==> src/rtl/fb_scanout_if.sv <==
// fb_scanout_if: bundles the scanout engine's bus signals.
//   pix_ce                 pixel tick enable (asserted at most every 2nd clk)
//   fb_raddr / fb_rdata    framebuffer read port (data valid 1 clk after address)
//   pal_we/pal_idx/pal_data palette write port, data is {R,G,B} 4 bits each
//   swap_req / swap_ack    buffer swap handshake, front_buf = buffer scanned
//   vga_r/g/b, hsync, vsync, blank, frame_start   VGA output side
// slave  : the scanout engine.
// master : the environment (frame controller, memory, display sink).
interface fb_scanout_if;
  logic        pix_ce;
  logic [17:0] fb_raddr;
  logic [3:0]  fb_rdata;
  logic        pal_we;
  logic [3:0]  pal_idx;
  logic [11:0] pal_data;
  logic        swap_req;
  logic        swap_ack;
  logic        front_buf;
  logic [3:0]  vga_r;
  logic [3:0]  vga_g;
  logic [3:0]  vga_b;
  logic        hsync;
  logic        vsync;
  logic        blank;
  logic        frame_start;

  modport slave (
    input  pix_ce, fb_rdata, pal_we, pal_idx, pal_data, swap_req,
    output fb_raddr, swap_ack, front_buf, vga_r, vga_g, vga_b,
           hsync, vsync, blank, frame_start
  );

  modport master (
    output pix_ce, fb_rdata, pal_we, pal_idx, pal_data, swap_req,
    input  fb_raddr, swap_ack, front_buf, vga_r, vga_g, vga_b,
           hsync, vsync, blank, frame_start
  );
endinterface

==> src/rtl/fb_scanout.sv <==
// fb_scanout: scans a double-buffered 4bpp framebuffer out as VGA with 2x
// pixel/line doubling, a 16-entry writable palette and tear-free buffer swaps
// taken at the start of vertical blanking.
// Ports:
//   clk     system clock
//   sreset  synchronous active-high reset
//   bus     fb_scanout_if.slave (pixel enable, framebuffer read port,
//           palette write port, swap handshake, VGA outputs)
// Pipeline: stage 0 issues the read address, stage 1 captures the palette
// index, stage 2 looks up the colour. Sync/blank flags travel alongside, so
// every VGA output lags the counters by exactly two pixel ticks.
module fb_scanout #(
  parameter int FB_W      = 320,
  parameter int FB_H      = 240,
  parameter int H_VIS     = 640,
  parameter int H_FP      = 16,
  parameter int H_SYNC    = 96,
  parameter int H_BP      = 48,
  parameter int V_VIS     = 480,
  parameter int V_FP      = 10,
  parameter int V_SYNC    = 2,
  parameter int V_BP      = 33,
  parameter int BUF1_BASE = 76800
) (
  input logic          clk,
  input logic          sreset,
  fb_scanout_if.slave  bus
);

  localparam int H_TOT  = H_VIS + H_FP + H_SYNC + H_BP;
  localparam int V_TOT  = V_VIS + V_FP + V_SYNC + V_BP;
  localparam int HS_BEG = H_VIS + H_FP;
  localparam int HS_END = HS_BEG + H_SYNC - 1;
  localparam int VS_BEG = V_VIS + V_FP;
  localparam int VS_END = VS_BEG + V_SYNC - 1;

  logic [9:0]  hcnt_r, vcnt_r;
  logic        front_r, pending_r, swap_ack_r, frame_start_r;
  // stage 0: address plus flags (hs/vs kept as active-low levels)
  logic [17:0] raddr_r;
  logic        v0_r, vis0_r, hs0_r, vs0_r;
  // stage 1: palette index plus flags
  logic        v1_r, vis1_r, hs1_r, vs1_r;
  logic [3:0]  idx1_r;
  // stage 2: registered VGA outputs
  logic [11:0] rgb_r;
  logic        blank_r, hsync_r, vsync_r;
  logic [11:0] pal_r [16];

  logic        h_last_s, v_last_s, vis_s, hs_s, vs_s, take_s;
  logic [17:0] row_s, col_s, base_s, addr_s;

  // Counter decode, read address generation and swap decision
  always_comb begin
    h_last_s = (hcnt_r == 10'(H_TOT - 1));
    v_last_s = (vcnt_r == 10'(V_TOT - 1));
    vis_s    = (hcnt_r < 10'(H_VIS)) && (vcnt_r < 10'(V_VIS));
    hs_s     = !((hcnt_r >= 10'(HS_BEG)) && (hcnt_r <= 10'(HS_END)));
    vs_s     = !((vcnt_r >= 10'(VS_BEG)) && (vcnt_r <= 10'(VS_END)));
    // Outside the visible area clamp to the last row/column so the address
    // always stays inside the front buffer.
    if (vcnt_r < 10'(V_VIS)) begin
      row_s = {9'd0, vcnt_r[9:1]};
    end else begin
      row_s = 18'(FB_H - 1);
    end
    if (hcnt_r < 10'(H_VIS)) begin
      col_s = {9'd0, hcnt_r[9:1]};
    end else begin
      col_s = 18'(FB_W - 1);
    end
    if (front_r) begin
      base_s = 18'(BUF1_BASE);
    end else begin
      base_s = 18'd0;
    end
    addr_s = base_s + row_s * 18'(FB_W) + col_s;
    // A request arriving in the swap-tick clk itself is honoured.
    take_s = bus.pix_ce && (hcnt_r == 10'd0) && (vcnt_r == 10'(V_VIS)) &&
             (pending_r || bus.swap_req);
  end

  // Raster counters, advanced on pixel ticks only
  always_ff @(posedge clk) begin
    if (sreset) begin
      hcnt_r <= 10'd0;
      vcnt_r <= 10'd0;
    end else if (bus.pix_ce) begin
      if (h_last_s) begin
        hcnt_r <= 10'd0;
        if (v_last_s) begin
          vcnt_r <= 10'd0;
        end else begin
          vcnt_r <= vcnt_r + 10'd1;
        end
      end else begin
        hcnt_r <= hcnt_r + 10'd1;
      end
    end
  end

  // Swap request tracking, front buffer select and frame_start pulse
  always_ff @(posedge clk) begin
    if (sreset) begin
      front_r       <= 1'b0;
      pending_r     <= 1'b0;
      swap_ack_r    <= 1'b0;
      frame_start_r <= 1'b0;
    end else begin
      swap_ack_r    <= take_s;
      frame_start_r <= bus.pix_ce && h_last_s && v_last_s;
      if (take_s) begin
        front_r   <= ~front_r;
        pending_r <= 1'b0;
      end else if (bus.swap_req) begin
        pending_r <= 1'b1;
      end
    end
  end

  // Three-stage scanout pipeline; idle stages emit blanked, sync-inactive output
  always_ff @(posedge clk) begin
    if (sreset) begin
      raddr_r <= 18'd0;
      v0_r    <= 1'b0;
      vis0_r  <= 1'b0;
      hs0_r   <= 1'b1;
      vs0_r   <= 1'b1;
      v1_r    <= 1'b0;
      vis1_r  <= 1'b0;
      hs1_r   <= 1'b1;
      vs1_r   <= 1'b1;
      idx1_r  <= 4'd0;
      rgb_r   <= 12'd0;
      blank_r <= 1'b1;
      hsync_r <= 1'b1;
      vsync_r <= 1'b1;
    end else if (bus.pix_ce) begin
      raddr_r <= addr_s;
      v0_r    <= 1'b1;
      vis0_r  <= vis_s;
      hs0_r   <= hs_s;
      vs0_r   <= vs_s;
      v1_r    <= v0_r;
      vis1_r  <= vis0_r;
      hs1_r   <= hs0_r;
      vs1_r   <= vs0_r;
      idx1_r  <= bus.fb_rdata;
      if (v1_r) begin
        rgb_r   <= vis1_r ? pal_r[idx1_r] : 12'd0;
        blank_r <= !vis1_r;
        hsync_r <= hs1_r;
        vsync_r <= vs1_r;
      end else begin
        rgb_r   <= 12'd0;
        blank_r <= 1'b1;
        hsync_r <= 1'b1;
        vsync_r <= 1'b1;
      end
    end
  end

  // Palette storage: grey ramp after reset, writable on any clk
  always_ff @(posedge clk) begin
    if (sreset) begin
      for (int i = 0; i < 16; i++) begin
        pal_r[i] <= {4'(i), 4'(i), 4'(i)};
      end
    end else if (bus.pal_we) begin
      pal_r[bus.pal_idx] <= bus.pal_data;
    end
  end

  assign bus.fb_raddr    = raddr_r;
  assign bus.swap_ack    = swap_ack_r;
  assign bus.front_buf   = front_r;
  assign bus.vga_r       = rgb_r[11:8];
  assign bus.vga_g       = rgb_r[7:4];
  assign bus.vga_b       = rgb_r[3:0];
  assign bus.hsync       = hsync_r;
  assign bus.vsync       = vsync_r;
  assign bus.blank       = blank_r;
  assign bus.frame_start = frame_start_r;

endmodule

==> src/flat_wrapper.sv <==
// flat-port wrapper written by rule: the top's interface ports become plain ports
module fb_scanout_flat 
#(
  parameter int FB_W      = 320,
  parameter int FB_H      = 240,
  parameter int H_VIS     = 640,
  parameter int H_FP      = 16,
  parameter int H_SYNC    = 96,
  parameter int H_BP      = 48,
  parameter int V_VIS     = 480,
  parameter int V_FP      = 10,
  parameter int V_SYNC    = 2,
  parameter int V_BP      = 33,
  parameter int BUF1_BASE = 76800
)
  (clk, sreset, bus_pix_ce, bus_fb_rdata, bus_pal_we, bus_pal_idx, bus_pal_data, bus_swap_req, bus_fb_raddr, bus_swap_ack, bus_front_buf, bus_vga_r, bus_vga_g, bus_vga_b, bus_hsync, bus_vsync, bus_blank, bus_frame_start);
  fb_scanout_if bus_i ();
  input logic clk;
  input logic sreset;
  input wire logic [$bits(bus_i.pix_ce)-1:0] bus_pix_ce;
  input wire logic [$bits(bus_i.fb_rdata)-1:0] bus_fb_rdata;
  input wire logic [$bits(bus_i.pal_we)-1:0] bus_pal_we;
  input wire logic [$bits(bus_i.pal_idx)-1:0] bus_pal_idx;
  input wire logic [$bits(bus_i.pal_data)-1:0] bus_pal_data;
  input wire logic [$bits(bus_i.swap_req)-1:0] bus_swap_req;
  output wire logic [$bits(bus_i.fb_raddr)-1:0] bus_fb_raddr;
  output wire logic [$bits(bus_i.swap_ack)-1:0] bus_swap_ack;
  output wire logic [$bits(bus_i.front_buf)-1:0] bus_front_buf;
  output wire logic [$bits(bus_i.vga_r)-1:0] bus_vga_r;
  output wire logic [$bits(bus_i.vga_g)-1:0] bus_vga_g;
  output wire logic [$bits(bus_i.vga_b)-1:0] bus_vga_b;
  output wire logic [$bits(bus_i.hsync)-1:0] bus_hsync;
  output wire logic [$bits(bus_i.vsync)-1:0] bus_vsync;
  output wire logic [$bits(bus_i.blank)-1:0] bus_blank;
  output wire logic [$bits(bus_i.frame_start)-1:0] bus_frame_start;
  assign bus_i.pix_ce = bus_pix_ce;
  assign bus_i.fb_rdata = bus_fb_rdata;
  assign bus_i.pal_we = bus_pal_we;
  assign bus_i.pal_idx = bus_pal_idx;
  assign bus_i.pal_data = bus_pal_data;
  assign bus_i.swap_req = bus_swap_req;
  assign bus_fb_raddr = bus_i.fb_raddr;
  assign bus_swap_ack = bus_i.swap_ack;
  assign bus_front_buf = bus_i.front_buf;
  assign bus_vga_r = bus_i.vga_r;
  assign bus_vga_g = bus_i.vga_g;
  assign bus_vga_b = bus_i.vga_b;
  assign bus_hsync = bus_i.hsync;
  assign bus_vsync = bus_i.vsync;
  assign bus_blank = bus_i.blank;
  assign bus_frame_start = bus_i.frame_start;
  fb_scanout #(.FB_W(FB_W), .FB_H(FB_H), .H_VIS(H_VIS), .H_FP(H_FP), .H_SYNC(H_SYNC), .H_BP(H_BP), .V_VIS(V_VIS), .V_FP(V_FP), .V_SYNC(V_SYNC), .V_BP(V_BP), .BUF1_BASE(BUF1_BASE)) u_core (.clk(clk), .sreset(sreset), .bus(bus_i));
endmodule
==> config.mk <==
export PLATFORM = ihp-sg13g2
export DESIGN_NAME = fb_scanout_flat
export DESIGN_NICKNAME = d
export VERILOG_FILES = /design/src/rtl/fb_scanout_if.sv /design/src/rtl/fb_scanout.sv /design/src/flat_wrapper.sv
export SDC_FILE = /design/constraint.sdc
export NUM_CORES = 1
export LEC_CHECK = 0
export ABC_AREA = 1
export BUFFER_PORTS_ARGS = -buffer_cell sg13g2_buf_2
export CORE_MARGIN = 20
export CORE_UTILIZATION = 45
export DETAILED_ROUTE_END_ITERATION = 16
export MAX_ROUTING_LAYER = Metal4
export PLACE_DENSITY = 0.76
export REMOVE_ABC_BUFFERS = 1
export SYNTH_ARGS = -nofsm -noshare
export SYNTH_HDL_FRONTEND = slang
export SYNTH_SLANG_ARGS = --single-unit
==> constraint.sdc <==
create_clock -name clk -period 1.7 [get_ports clk]
set_input_delay 0.255 -clock clk [delete_from_list [all_inputs] [get_ports clk]]
set_output_delay 0.255 -clock clk [all_outputs]
set_load 0.005 [all_outputs]
* After elaboration in Yosys (flattened, before gate mapping)
Memories as Yosys holds them, arrays and structs flattened. A register that Yosys moved wholly into a read port is not among the register bits.
Index checks and enable logic that the tools add are counted.
** Operators by class
- Add/subtract/negate cells :: 4
- $mul :: 1
- Magnitude comparators :: 6
- Eq/ne operators :: 3
- Muxes and demuxes :: 20
- Bitwise operators :: 1
- Reduce and logical (&&, ||, !) cells :: 16
** Operators by type and width (count)
- two-way mux 12 bit :: 3
- adder 10 x 1 -> 10 bit, second input constant :: 2
- == test 10 bit, second input constant :: 2
- two-way mux 10 bit :: 2
- adder 17 x 18 -> 18 bit :: 1
- adder 18 x 9 -> 18 bit :: 1
- two-way mux 9 bit :: 2
- two-way mux 17 bit :: 1
- multiplier 9 x 3 -> 12 bit, second input constant :: 1
- two-way mux 4 bit :: 3
- OR reduction 12 bit :: 1
- == test 10 x 9 -> 1 bit, second input constant :: 1
- >= comparator 10 bit, second input constant :: 1
- >= comparator 10 x 9 -> 1 bit, second input constant :: 1
- <= comparator 10 bit, second input constant :: 1
- <= comparator 10 x 9 -> 1 bit, second input constant :: 1
- zero test 10 bit :: 1
- < comparator 10 bit, second input constant :: 1
- < comparator 10 x 9 -> 1 bit, second input constant :: 1
- two-way mux 1 bit :: 9
- logical AND 1 bit :: 8
- zero test 1 bit :: 3
- AND reduction 2 bit :: 1
- OR reduction 2 bit :: 1
- other kinds (2) :: 2
** Word-level totals
- Flip-flop bits (word level) :: 69
- Bits in writable memories :: 192
- Input port bits :: 25
- Output and inout port bits :: 36
- Word-level logic and storage cells :: 72
- Memories kept :: 1
** Memory list
- u_core.pal_r :: depth 16, width 12, read ports 1, clocked after memory_dff 1, wr ports 16, RTL line fb_scanout.sv:48 : logic [11:0] pal_r [16];

* Logic depth before layout (Yosys ltp)
Gate-level depths: netlist of run 1.
- Depth in word-level cells :: 5
- Depth in mapped cells :: 22
- Mapped depth without buffers :: 21

* Worst setup path after synthesis of run 1
OpenSTA, ideal clock, no wires.
- Path kind :: reg-to-reg
- From :: reg u_core.vcnt_r[7]
- To :: reg u_core.raddr_r[17] (netlist: u_core.bus.fb_raddr[17])
- Library setup time :: 122 ps
- Arrival :: 1626 ps
- Data required time :: 1578 ps
- Setup slack :: -48 ps
- Cell stages (with the launch flop) :: 19
- Buffers on the path :: 1
- Period minus slack after synthesis :: 1748 ps
- Path through :: dfrbpq_1 > buf_16 > nand3_1 > nand2_2 > nand2_2 > nand2_2 > nand2_2 > nand2_2 > xnor2_1 > xnor2_1 > nand2_1 > nor2b_1 > nand2_2 > nand2_1 > nand2_2 > nor2b_2 > nand3_1 > and2_1 > a21oi_2
** On the way
- Cells in the longest elaborated chain, start to end :: 5
** RTL lines
- from (decl) :: RTL line fb_scanout.sv:37 : logic [9:0] hcnt_r, vcnt_r;
- from (signal assigned) :: RTL line fb_scanout.sv:94 : vcnt_r <= vcnt_r + 10'd1;
- < comparator 10 x 9 -> 1 bit :: RTL line fb_scanout.sv:62 : if (vcnt_r < 10'(V_VIS)) begin
- two-way mux 9 bit (*) :: RTL line fb_scanout.sv:62
- multiplier 9 x 3 -> 12 bit (*) :: RTL line fb_scanout.sv:77 : addr_s = base_s + row_s * 18'(FB_W) + col_s;
- adder 17 x 18 -> 18 bit (*) :: RTL line fb_scanout.sv:77
- adder 18 x 9 -> 18 bit (*) :: RTL line fb_scanout.sv:77
- to (signal assigned) :: RTL line fb_scanout.sv:139 : raddr_r <= addr_s;
- to (decl) :: RTL line fb_scanout.sv:40 : logic [17:0] raddr_r;
Mark *: on every way between the ends. The rest lies on a longest branch, timed or not.
A chain may end at the register's enable or synchronous reset.

* Final worst setup path of run 1
- From :: reg u_core.vcnt_r[9]
- To :: reg u_core.raddr_r[16] (netlist: u_core.bus.fb_raddr[16])
The elaborated chain is that of the path after synthesis.

==> run metrics, run 1 <==
top sig layer=Metal4; DR iter-0 viols=645; GPL Wtd Cong=0.634; worst reg2reg setup slack=-0.06 ns; non-filler cells, final=1943; hold endpoint=u_core.idx1_r[2]; Startpoint Class=flip-flop; worst setup margin=-0.0637 ns; min-delay src=bus_fb_rdata[2]; hold slack=0.142 ns; status=finished with violations; clk_skew=0.0111 ns; first-pass GRT wire length=78300 µm; CTS root buffer=buf_8; worst r2r src=u_core.vcnt_r[9]; # hold bufs at CTS=0; Core Region=0.0506 mm²; WL/cell=26.0 µm; vias after detailed routing=11.5k; clock network latency to the later pin of the worst-skew pair=0.30 ns; cell taking the most area after synthesis=dfrbpq_1; Final min period=1.76 ns; total I/O pin count=61; Synth top area share=0.557; Layout area overhead=22.5%; # DRC=0; via density per instance=5.91; fin nets=1962; tap cell count=0; Max FO, Critical Path=5; max-fanout violation count=0; RSZ-0062 raised after global routing=yes; Pre-antenna DRT Iters=4; Hold Crit Depth=3; R2R cell count=19; count leader, synth=dfrbpq_1; Final Max Tran Viols=0; antenna violations before repair=0; Area after DPL=0.0264 mm²; flops & latches, synth=265; wire length on Metal3=22500 µm; synthesized area=0.0233 mm²; Top FF cell, synth=dfrbpq_1; share of the core filled with cells=0.564; largest net degree at the start of global routing=9; actual slew at the worst max-slew pin=0.349 ns; crit path kind=flip-flop to flip-flop; vias in the first global route=11.6k; TritonCTS buffer count=43; synth top area cells=dfrbpq_1 56%, o21ai_1 7.8%, nand2_1 5.5%; Peak VDD IR=0.0255 V; post-synthesis sequential area ratio=0.557; syn_area_per_cell=15.8 µm²; placement row count=59; share of cells above drive strength 1=0.0942; Crit path required time=1.87 ns; Initial Utilization=0.461; Post-Synthesis Cells=1479; Max-Slew Margin vs Limit=0.861; clk slew on worst S/H paths=0.03 ns; WL Metal2=25300 µm; final setup fails=3; Synth Warn #=1; Static Leak=1540 nW; CP Capture Type=flip-flop; grt ovf=0; Antenna Violating Nets Remaining=0; max cap viols=0; die area=0.0716 mm²; fin area=0.0286 mm²; CP arrival=1.94 ns; die height=268 µm; Netlist cell types=32; antenna cells=0; Place WS=-0.0362 ns; final worst-path cycle share=1.04; Final Hold Viols=0; top cells by count, synth=265 x dfrbpq_1, 200 x o21ai_1, 195 x inv_1; Clock Tree Buf Depth=3; Fmax=0.567 GHz; R2R Path End=u_core.bus.fb_raddr[16]; DP HPWL=38900 µm; DP Cell Count=1885; clock sink count=265; gr usage total=0.126; Worst Hold Class=input pin to flip-flop; # fillers=2718; Die Wd=268 µm; Power Density=518 mW/mm²; Metal4 routed WL=2740 µm; WL final=50500 µm; H-tree depth=3; CTS tree=done; IO buf count=60; failing checks=setup timing
==> state kept, by name, indices dropped and copies added, names as in the netlist, named ones only <==
register and count:
u_core.bus.frame_start 1, u_core.bus.swap_ack 1, u_core.rgb_r 12, u_core.v0_r 1
u_core.vs0_r 1, u_core.bus.front_buf 1, u_core.bus.fb_raddr 18, u_core.bus.blank 1
u_core.vis1_r 1, u_core.vs1_r 1, u_core.idx1_r 4, u_core.hcnt_r 10
u_core.hs1_r 1, u_core.bus.vsync 1, u_core.vcnt_r 10, u_core.pal_r 192
u_core.pending_r 1, u_core.hs0_r 1, u_core.vis0_r 1, u_core.v1_r 1
u_core.bus.hsync 1
==> cell type report <==
type                    count  area, µm²  share of cell area
clock buffers              50       2070              0.0725
clock inverters             1       5.44            0.000191
inverters                 199       1090              0.0382
multi-input cells         919       8450               0.296
flip-flops and latches    265      13000               0.455
tie cells                 265       1920              0.0673
repair buffers            244       2040              0.0715
==> kinds of logic after synthesis <==
| kind of cell | Yosys count | synth area share |
|---|---|---|
| AOI/OAI and AO/OA | 444 | 0.184 |
| xor gates and xnor gates | 16 | 0.00996 |
| buffers and inverters | 294 | 0.0821 |
| DFF | 265 | 0.557 |
| muxes | 6 | 0.00467 |
| other | 1 | 0.000311 |
| and+or+nand+nor | 453 | 0.162 |
==> worst max-delay path by stage <==
stage / slack [ns] / from / end / cells past startpoint
final: -0.06 / u_core.vcnt_r[9] / u_core.bus.fb_raddr[16] / 19
after CTS: 0.009 / u_core.vcnt_r[6] / u_core.bus.fb_raddr[17] / 19
after floorplan: -1.37 / flip-flop / u_core.rgb_r[7] / 7
after detailed placement: -0.04 / u_core.vcnt_r[9] / u_core.bus.fb_raddr[16] / 19
after global routing: -0.21 / u_core.hcnt_r[0] / u_core.vcnt_r[8] / 16
after global placement: -0.003 / u_core.vcnt_r[9] / u_core.bus.fb_raddr[16] / 19
==> routing by layer <==
layer	track usage	vias up
Metal5	-	-
Metal4	0.00552	0
Metal3	0.146	400
Metal2	0.221	5255
Metal1	-	5820
==> report_power, final <==
| part | switching (mW) | internal (mW) |
|---|---|---|
| sequential | 0.0383 | 8.24 |
| combinational | 0.530 | 0.213 |
| clock | 1.90 | 3.88 |
==> worst max-delay path, stage by stage (launching register included) <==
cell	delay, ns
dfrbpq_1	0.17
inv_1	0.08
nand2_1	0.11
nand2_2	0.10
buf_1	0.10
nand3_1	0.10
xnor2_1	0.14
nor2_2	0.08
nor2b_2	0.05
nor2_2	0.07
a21oi_2	0.08
nand2_2	0.05
nand2_2	0.05
nand2_1	0.05
nand2_2	0.07
nor2b_2	0.08
nand2_1	0.07
nand2_1	0.04
nand3_1	0.07
a21oi_1	0.08
==> metrics by stage <==
step	power [mW]	setup TNS [ns]
after global routing	15.1	-1.10
after floorplan	8.71	-13.97
after global placement	9.03	-0.00348
after detailed placement	9.05	-0.0696
after CTS	14.8	0
final	14.8	-0.176
==> cell usage in the layout (no fill, tap or decap), drive strengths merged <==
cell type  synthesis  final
nor4               5      5
tiehi              1    265
nand3             98     98
a221oi             6      6
a22oi            100    100
inv              199    200
dfrbpq           265    265
xor2               3      3
nand3b             4      4
nand2b            43     43
nand4              7      7
nor2              64     64
nand2            194    194
and2               1      1
buf               95    294
xnor2             13     13
nor3              23     23
o21ai            200    200
a21oi            130    130
mux2               6      6
a21o               8      8
nor2b             14     14
==> repair_timing <==
item	CTS	global route
pin swaps	5	3
resized for setup	3	4
hold endpoints to repair	0	0
endpoints found under the setup margin	3	10
setup buffers	5	3
No activity file was read; power rests on OpenSTA's default activity.
==> inputs of run 2 (changes only) <==
--- a/config.mk
+++ b/config.mk
@@ -8,10 +8,10 @@
 export ABC_AREA = 1
 export BUFFER_PORTS_ARGS = -buffer_cell sg13g2_buf_2
 export CORE_MARGIN = 20
-export CORE_UTILIZATION = 45
+export CORE_UTILIZATION = 55
 export DETAILED_ROUTE_END_ITERATION = 16
 export MAX_ROUTING_LAYER = Metal4
-export PLACE_DENSITY = 0.76
+export PLACE_DENSITY = 0.88
 export REMOVE_ABC_BUFFERS = 1
 export SYNTH_ARGS = -nofsm -noshare
 export SYNTH_HDL_FRONTEND = slang
==> constraint.sdc (replaced) <==
create_clock -name clk -period 1.4 [get_ports clk]
set_input_delay 0.21 -clock clk [delete_from_list [all_inputs] [get_ports clk]]
set_output_delay 0.21 -clock clk [all_outputs]
set_load 0.005 [all_outputs]
==> run 2 against run 1 <==
Against the previous run: the flow still finishes with violations (setup timing); global-route usage increased by 3.8 points; die area shrank 16%; sequential share of layout area fell by 2.4 points; worst hold slack got worse by 0.040 ns; largest power group unchanged.
==> run metrics, run 2 (synthesis gave the netlist of run 1 again) <==
status=finished with violations; failing checks=setup timing; worst reg2reg setup slack=-0.51 ns; via density per instance=6.33; clk slew on worst S/H paths=0.03 ns; Max-Slew Margin vs Limit=0.877; leading cell type in the layout, fill and taps excluded=tiehi; Metal4 routed WL=7610 µm; CTS root buffer=buf_8; GPL Wtd Cong=0.629; Hold Crit Depth=3; IO buf count=60; gr usage total=0.164; DR iter-0 viols=1291; H-tree depth=3; share of cells above drive strength 1=0.137; Total Power=18.1 mW; RSZ-0062 raised after global routing=yes; worst setup margin=-0.509 ns; tap cell count=0; Startpoint Class=flip-flop; DP Cell Count=1997; largest net degree at the start of global routing=9; commonest non-fill, non-tap cells in the layout=265 x tiehi, 262 x dfrbpq_1, 235 x buf_1, 200 x o21ai_1, 188 x inv_1; vias in the first global route=12.2k; Setup TNS Final=-4.60 ns; max-fanout violation count=0; Clock Tree Buf Depth=3; min-delay src=bus_fb_rdata[2]; Area after DPL=0.0273 mm²; die height=246 µm; placement row count=53; clk_skew=0.00972 ns; top sig layer=Metal4; antenna violations before repair=0; Final min period=1.91 ns; hold slack=0.102 ns; Final Max Tran Viols=0; die area=0.0605 mm²; first-pass GRT wire length=85400 µm; worst r2r src=u_core.vcnt_r[7]; wire length on Metal3=21300 µm; clock network latency to the later pin of the worst-skew pair=0.31 ns; WL/cell=27.7 µm; Peak VDD IR=0.00938 V; share of the core filled with cells=0.732; Static Leak=935 nW; TritonCTS buffer count=43; Pre-antenna DRT Iters=5; total I/O pin count=61; Core Region=0.0412 mm²; Antenna Violating Nets Remaining=0; DP HPWL=40300 µm; antenna cells=0; Power Density=600 mW/mm²; Largest Register=u_core.pal_r; clock sink count=265; Place WS=-0.334 ns; Die Wd=246 µm; WL final=57500 µm; CTS tree=done; Fmax=0.524 GHz; non-filler cells, final=2079; final worst-path cycle share=1.36; Max FO, Critical Path=4; WL Metal2=28600 µm; Crit path required time=1.57 ns; Layout area overhead=29.3%; max cap viols=0; Worst Hold Class=input pin to flip-flop; Final Hold Viols=0; R2R Path End=u_core.bus.fb_raddr[16]; Initial Utilization=0.567; CP Capture Type=flip-flop; # fillers=1609; crit path kind=flip-flop to flip-flop; final setup fails=17; fin nets=2098; vias after detailed routing=13.2k; CP arrival=2.08 ns; flip-flop count of the largest register after layout=192; # DRC=0; fin area=0.0301 mm²; R2R cell count=21; Multi-input gate area=0.00864 mm²; # hold bufs at CTS=0; grt ovf=0; hold endpoint=u_core.idx1_r[2]; Sequential Area=0.0130 mm²; actual slew at the worst max-slew pin=0.307 ns
-- run 2: cell count changes in the layout (fill, tap and decap cells not counted), moves of 8 or more --
cell	delta
nand2_1	-9
nand2_2	+9
buf_1	+81
a21oi_1	-11
inv_2	+8
buf_4	+10
inv_1	-8
buf_8	+11
buf_2	+32
a21oi_2	+11
-- run 2: per-layer routing --
layer	track usage	vias up
Metal2	0.321	6036
Metal5	-	-
Metal3	0.157	1011
Metal4	0.0178	0
Metal1	-	6109
-- run 2: what timing repair did --
item,in CTS,in global routing
hold endpoints to repair,0,0
resized for setup,25,83
pin swaps,22,49
setup endpoints to repair,24,34
setup buffers,29,19
-- run 2: layout make-up --
class                           count  area share
Sequential cell                   265       0.431
Inverter                          199      0.0367
Clock inverter                      1    0.000181
Timing Repair Buffer              380       0.113
Clock buffer                       50      0.0687
Multi-Input combinational cell    919       0.287
Tie cell                          265      0.0638
-- run 2: critical path, stage by stage, from the launching register on --
cell      delay, ns
dfrbpq_1       0.18
nand3_1        0.14
nand2_2        0.08
nor2_2         0.06
buf_2          0.09
a21oi_2        0.09
nand4_1        0.16
nand2_2        0.08
nand2_2        0.06
nand2_2        0.05
nand2_2        0.06
nand2_2        0.05
nand2_2        0.08
nand2_2        0.07
nand2_1        0.07
nand2_2        0.06
nand2_1        0.07
nand2_1        0.06
nand2_1        0.06
nand2_1        0.04
nand3_1        0.09
a21oi_1        0.08
-- run 2: worst max path at each step --
stage	from	to	slack (ns)	cells after the start
2_1_floorplan	flip-flop	u_core.rgb_r[7]	-1.67	7
3_3_place_gp	u_core.vcnt_r[8]	u_core.bus.fb_raddr[17]	-0.23	19
3_5_place_dp	u_core.vcnt_r[8]	u_core.bus.fb_raddr[17]	-0.33	16
4_1_cts	u_core.vcnt_r[6]	u_core.bus.fb_raddr[17]	-0.34	16
5_1_grt	u_core.vcnt_r[7]	u_core.bus.fb_raddr[17]	-0.62	17
6_report	u_core.vcnt_r[7]	u_core.bus.fb_raddr[16]	-0.51	21
-- run 2: where the power goes --
group | switching, mW | internal [mW] | total (mW)
combinational | 0.694 | 0.340 | 1.03
clock | 2.31 | 4.71 | 7.02
sequential | 0.0436 | 10.0 | 10.0
total | 3.05 | 15.1 | 18.1
==> inputs of run 3 (changes only) <==
--- a/config.mk
+++ b/config.mk
@@ -7,11 +7,10 @@
 export LEC_CHECK = 0
 export ABC_AREA = 1
 export BUFFER_PORTS_ARGS = -buffer_cell sg13g2_buf_2
-export CORE_MARGIN = 20
-export CORE_UTILIZATION = 55
+export CORE_UTILIZATION = 25
 export DETAILED_ROUTE_END_ITERATION = 16
 export MAX_ROUTING_LAYER = Metal4
-export PLACE_DENSITY = 0.88
+export PLACE_DENSITY = 0.51
 export REMOVE_ABC_BUFFERS = 1
 export SYNTH_ARGS = -nofsm -noshare
 export SYNTH_HDL_FRONTEND = slang
==> run 3 against run 2 <==
Against the previous run: the run still ends with setup timing unresolved; register-to-register slack improved by 0.17 ns; setup slack gained 0.17 ns; total power up 3.6%; sequential share of layout area shrank 0.34 points; largest cell class unchanged; highest routed layer unchanged.
==> run metrics, run 3 (synthesis gave the netlist of run 1 again) <==
status=finished with violations; failing checks=setup timing; Layout area overhead=30.3%; H-tree depth=3; Clock Tree Buf Depth=3; min-delay src=bus_swap_req; R2R cell count=18; grt ovf=0; share of cells above drive strength 1=0.134; non-filler cells, final=2093; gr usage total=0.0851; clock network latency to the later pin of the worst-skew pair=0.27 ns; vias after detailed routing=11.5k; Area after DPL=0.0277 mm²; Power Density=617 mW/mm²; CP Capture Type=flip-flop; max cap viols=0; Final Hold Viols=0; DP HPWL=43700 µm; # hold bufs at CTS=0; tap cell count=0; leading cell type in the layout, fill and taps excluded=tiehi; fin nets=2112; Startpoint Class=flip-flop; TritonCTS buffer count=43; final worst-path cycle share=1.24; IO buf count=60; CTS tree=done; clk_skew=0.00634 ns; GPL Wtd Cong=0.565; CTS root buffer=buf_16; Static Leak=4000 nW; R2R Path End=u_core.bus.fb_raddr[16]; Final Max Tran Viols=0; actual slew at the worst max-slew pin=0.316 ns; fin area=0.0304 mm²; clk slew on worst S/H paths=0.02 ns; largest net degree at the start of global routing=9; vias in the first global route=12.1k; antenna cells=0; Max-Slew Margin vs Limit=0.874; crit path kind=flip-flop to flip-flop; die area=0.116 mm²; via density per instance=5.52; Initial Utilization=0.253; Antenna Violating Nets Remaining=0; DR iter-0 viols=565; clock sink count=265; total I/O pin count=61; Peak VDD IR=0.00740 V; first-pass GRT wire length=83400 µm; Worst Hold Class=input pin to flip-flop; share of the core filled with cells=0.330; Hold Crit Depth=3; die height=340 µm; placement row count=80; RSZ-0062 raised after global routing=yes; # DRC=0; Final min period=1.74 ns; flip-flop count of the largest register after layout=192; hold endpoint=u_core.pending_r; worst setup margin=-0.339 ns; worst reg2reg setup slack=-0.34 ns; Die Wd=340 µm; worst r2r src=u_core.vcnt_r[9]; DP Cell Count=2020; Core Region=0.0922 mm²; Max FO, Critical Path=4; antenna violations before repair=0; Crit path required time=1.54 ns; commonest non-fill, non-tap cells in the layout=265 x tiehi, 261 x dfrbpq_1, 240 x buf_1, 200 x o21ai_1, 191 x inv_1; WL/cell=26.7 µm; max-fanout violation count=0; Largest Register=u_core.pal_r; CP arrival=1.88 ns; Fmax=0.575 GHz; final setup fails=14; WL final=56000 µm; Pre-antenna DRT Iters=5
run 3: cell count changes in the layout (fill, tap and decap cells not counted), moves of 3 or more:
cell,previous run,this run
buf_16,43,51
inv_2,12,8
buf_1,235,240
a21oi_1,115,122
buf_2,114,122
inv_1,188,191
a21oi_2,15,8
buf_8,27,20
run 3: stage by stage:
step	setup TNS (ns)	power (mW)	worst slack (ns)	hold WS, ns
final	-2.13	18.8	-0.339	0.140
after global routing	-4.21	19.3	-0.504	0.119
after CTS	-1.76	18.8	-0.293	0.102
after detailed placement	-4.51	11.1	-0.306	0.279
after global placement	-3.88	11.1	-0.264	0.276
after floorplan	-32.08	10.6	-1.67	0.263
run 3: how the worst max path moves through the flow:
stage / from / to / slack, ns / depth (start not counted)
CTS: u_core.vcnt_r[6] / u_core.bus.fb_raddr[15] / -0.29 / 19
global route: u_core.vcnt_r[9] / u_core.bus.fb_raddr[16] / -0.50 / 18
detailed placement: u_core.vcnt_r[8] / u_core.bus.fb_raddr[15] / -0.31 / 19
finish: u_core.vcnt_r[9] / u_core.bus.fb_raddr[16] / -0.34 / 18
floorplan: flip-flop / u_core.rgb_r[7] / -1.67 / 7
global placement: u_core.vcnt_r[8] / u_core.bus.fb_raddr[16] / -0.26 / 20
run 3: power breakdown:
part           total (mW)  internal [mW]  switching, mW
combinational        1.03          0.350          0.682
clock                7.67           5.19           2.48
sequential           10.0           10.0         0.0405
run 3: repair_timing:
| item | 4_1_cts | 5_1_grt |
|---|---|---|
| hold endpoints to repair | 0 | 0 |
| setup buffers | 22 | 12 |
| gates resized for setup | 14 | 40 |
| endpoints found under the setup margin | 13 | 36 |
| pin swaps | 12 | 32 |
run 3: metal layers:
layer,share of wire,track usage,up-vias,wire (µm)
Metal3,0.44,0.0999,144,24500
Metal2,0.54,0.151,5274,30400
Metal1,-,-,6127,-
Metal4,0.020,0.000656,0,1120
Metal5,0,-,-,0
run 3: critical path, cell delays in order, from the launching register on:
cell and delay, ns:
dfrbpq_1 0.17, inv_1 0.08, nand2_2 0.10, buf_1 0.09, buf_1 0.07, buf_1 0.06, buf_1 0.06, buf_1 0.06
buf_1 0.06, buf_1 0.06, buf_1 0.08, a21oi_1 0.16, nand3_1 0.14, nand2_2 0.05, nor2b_2 0.12, nand2_1 0.06
nand2_1 0.04, nand3_1 0.07, a21oi_1 0.07
run 3: cell type report:
class	count	area [µm²]
Inverter	199	1100
Clock buffer	50	2270
Clock inverter	1	5.44
Tie cell	265	1920
Fill cell	6150	61800
Sequential cell	265	13000
Multi-Input combinational cell	919	8580
Timing Repair Buffer	394	3530
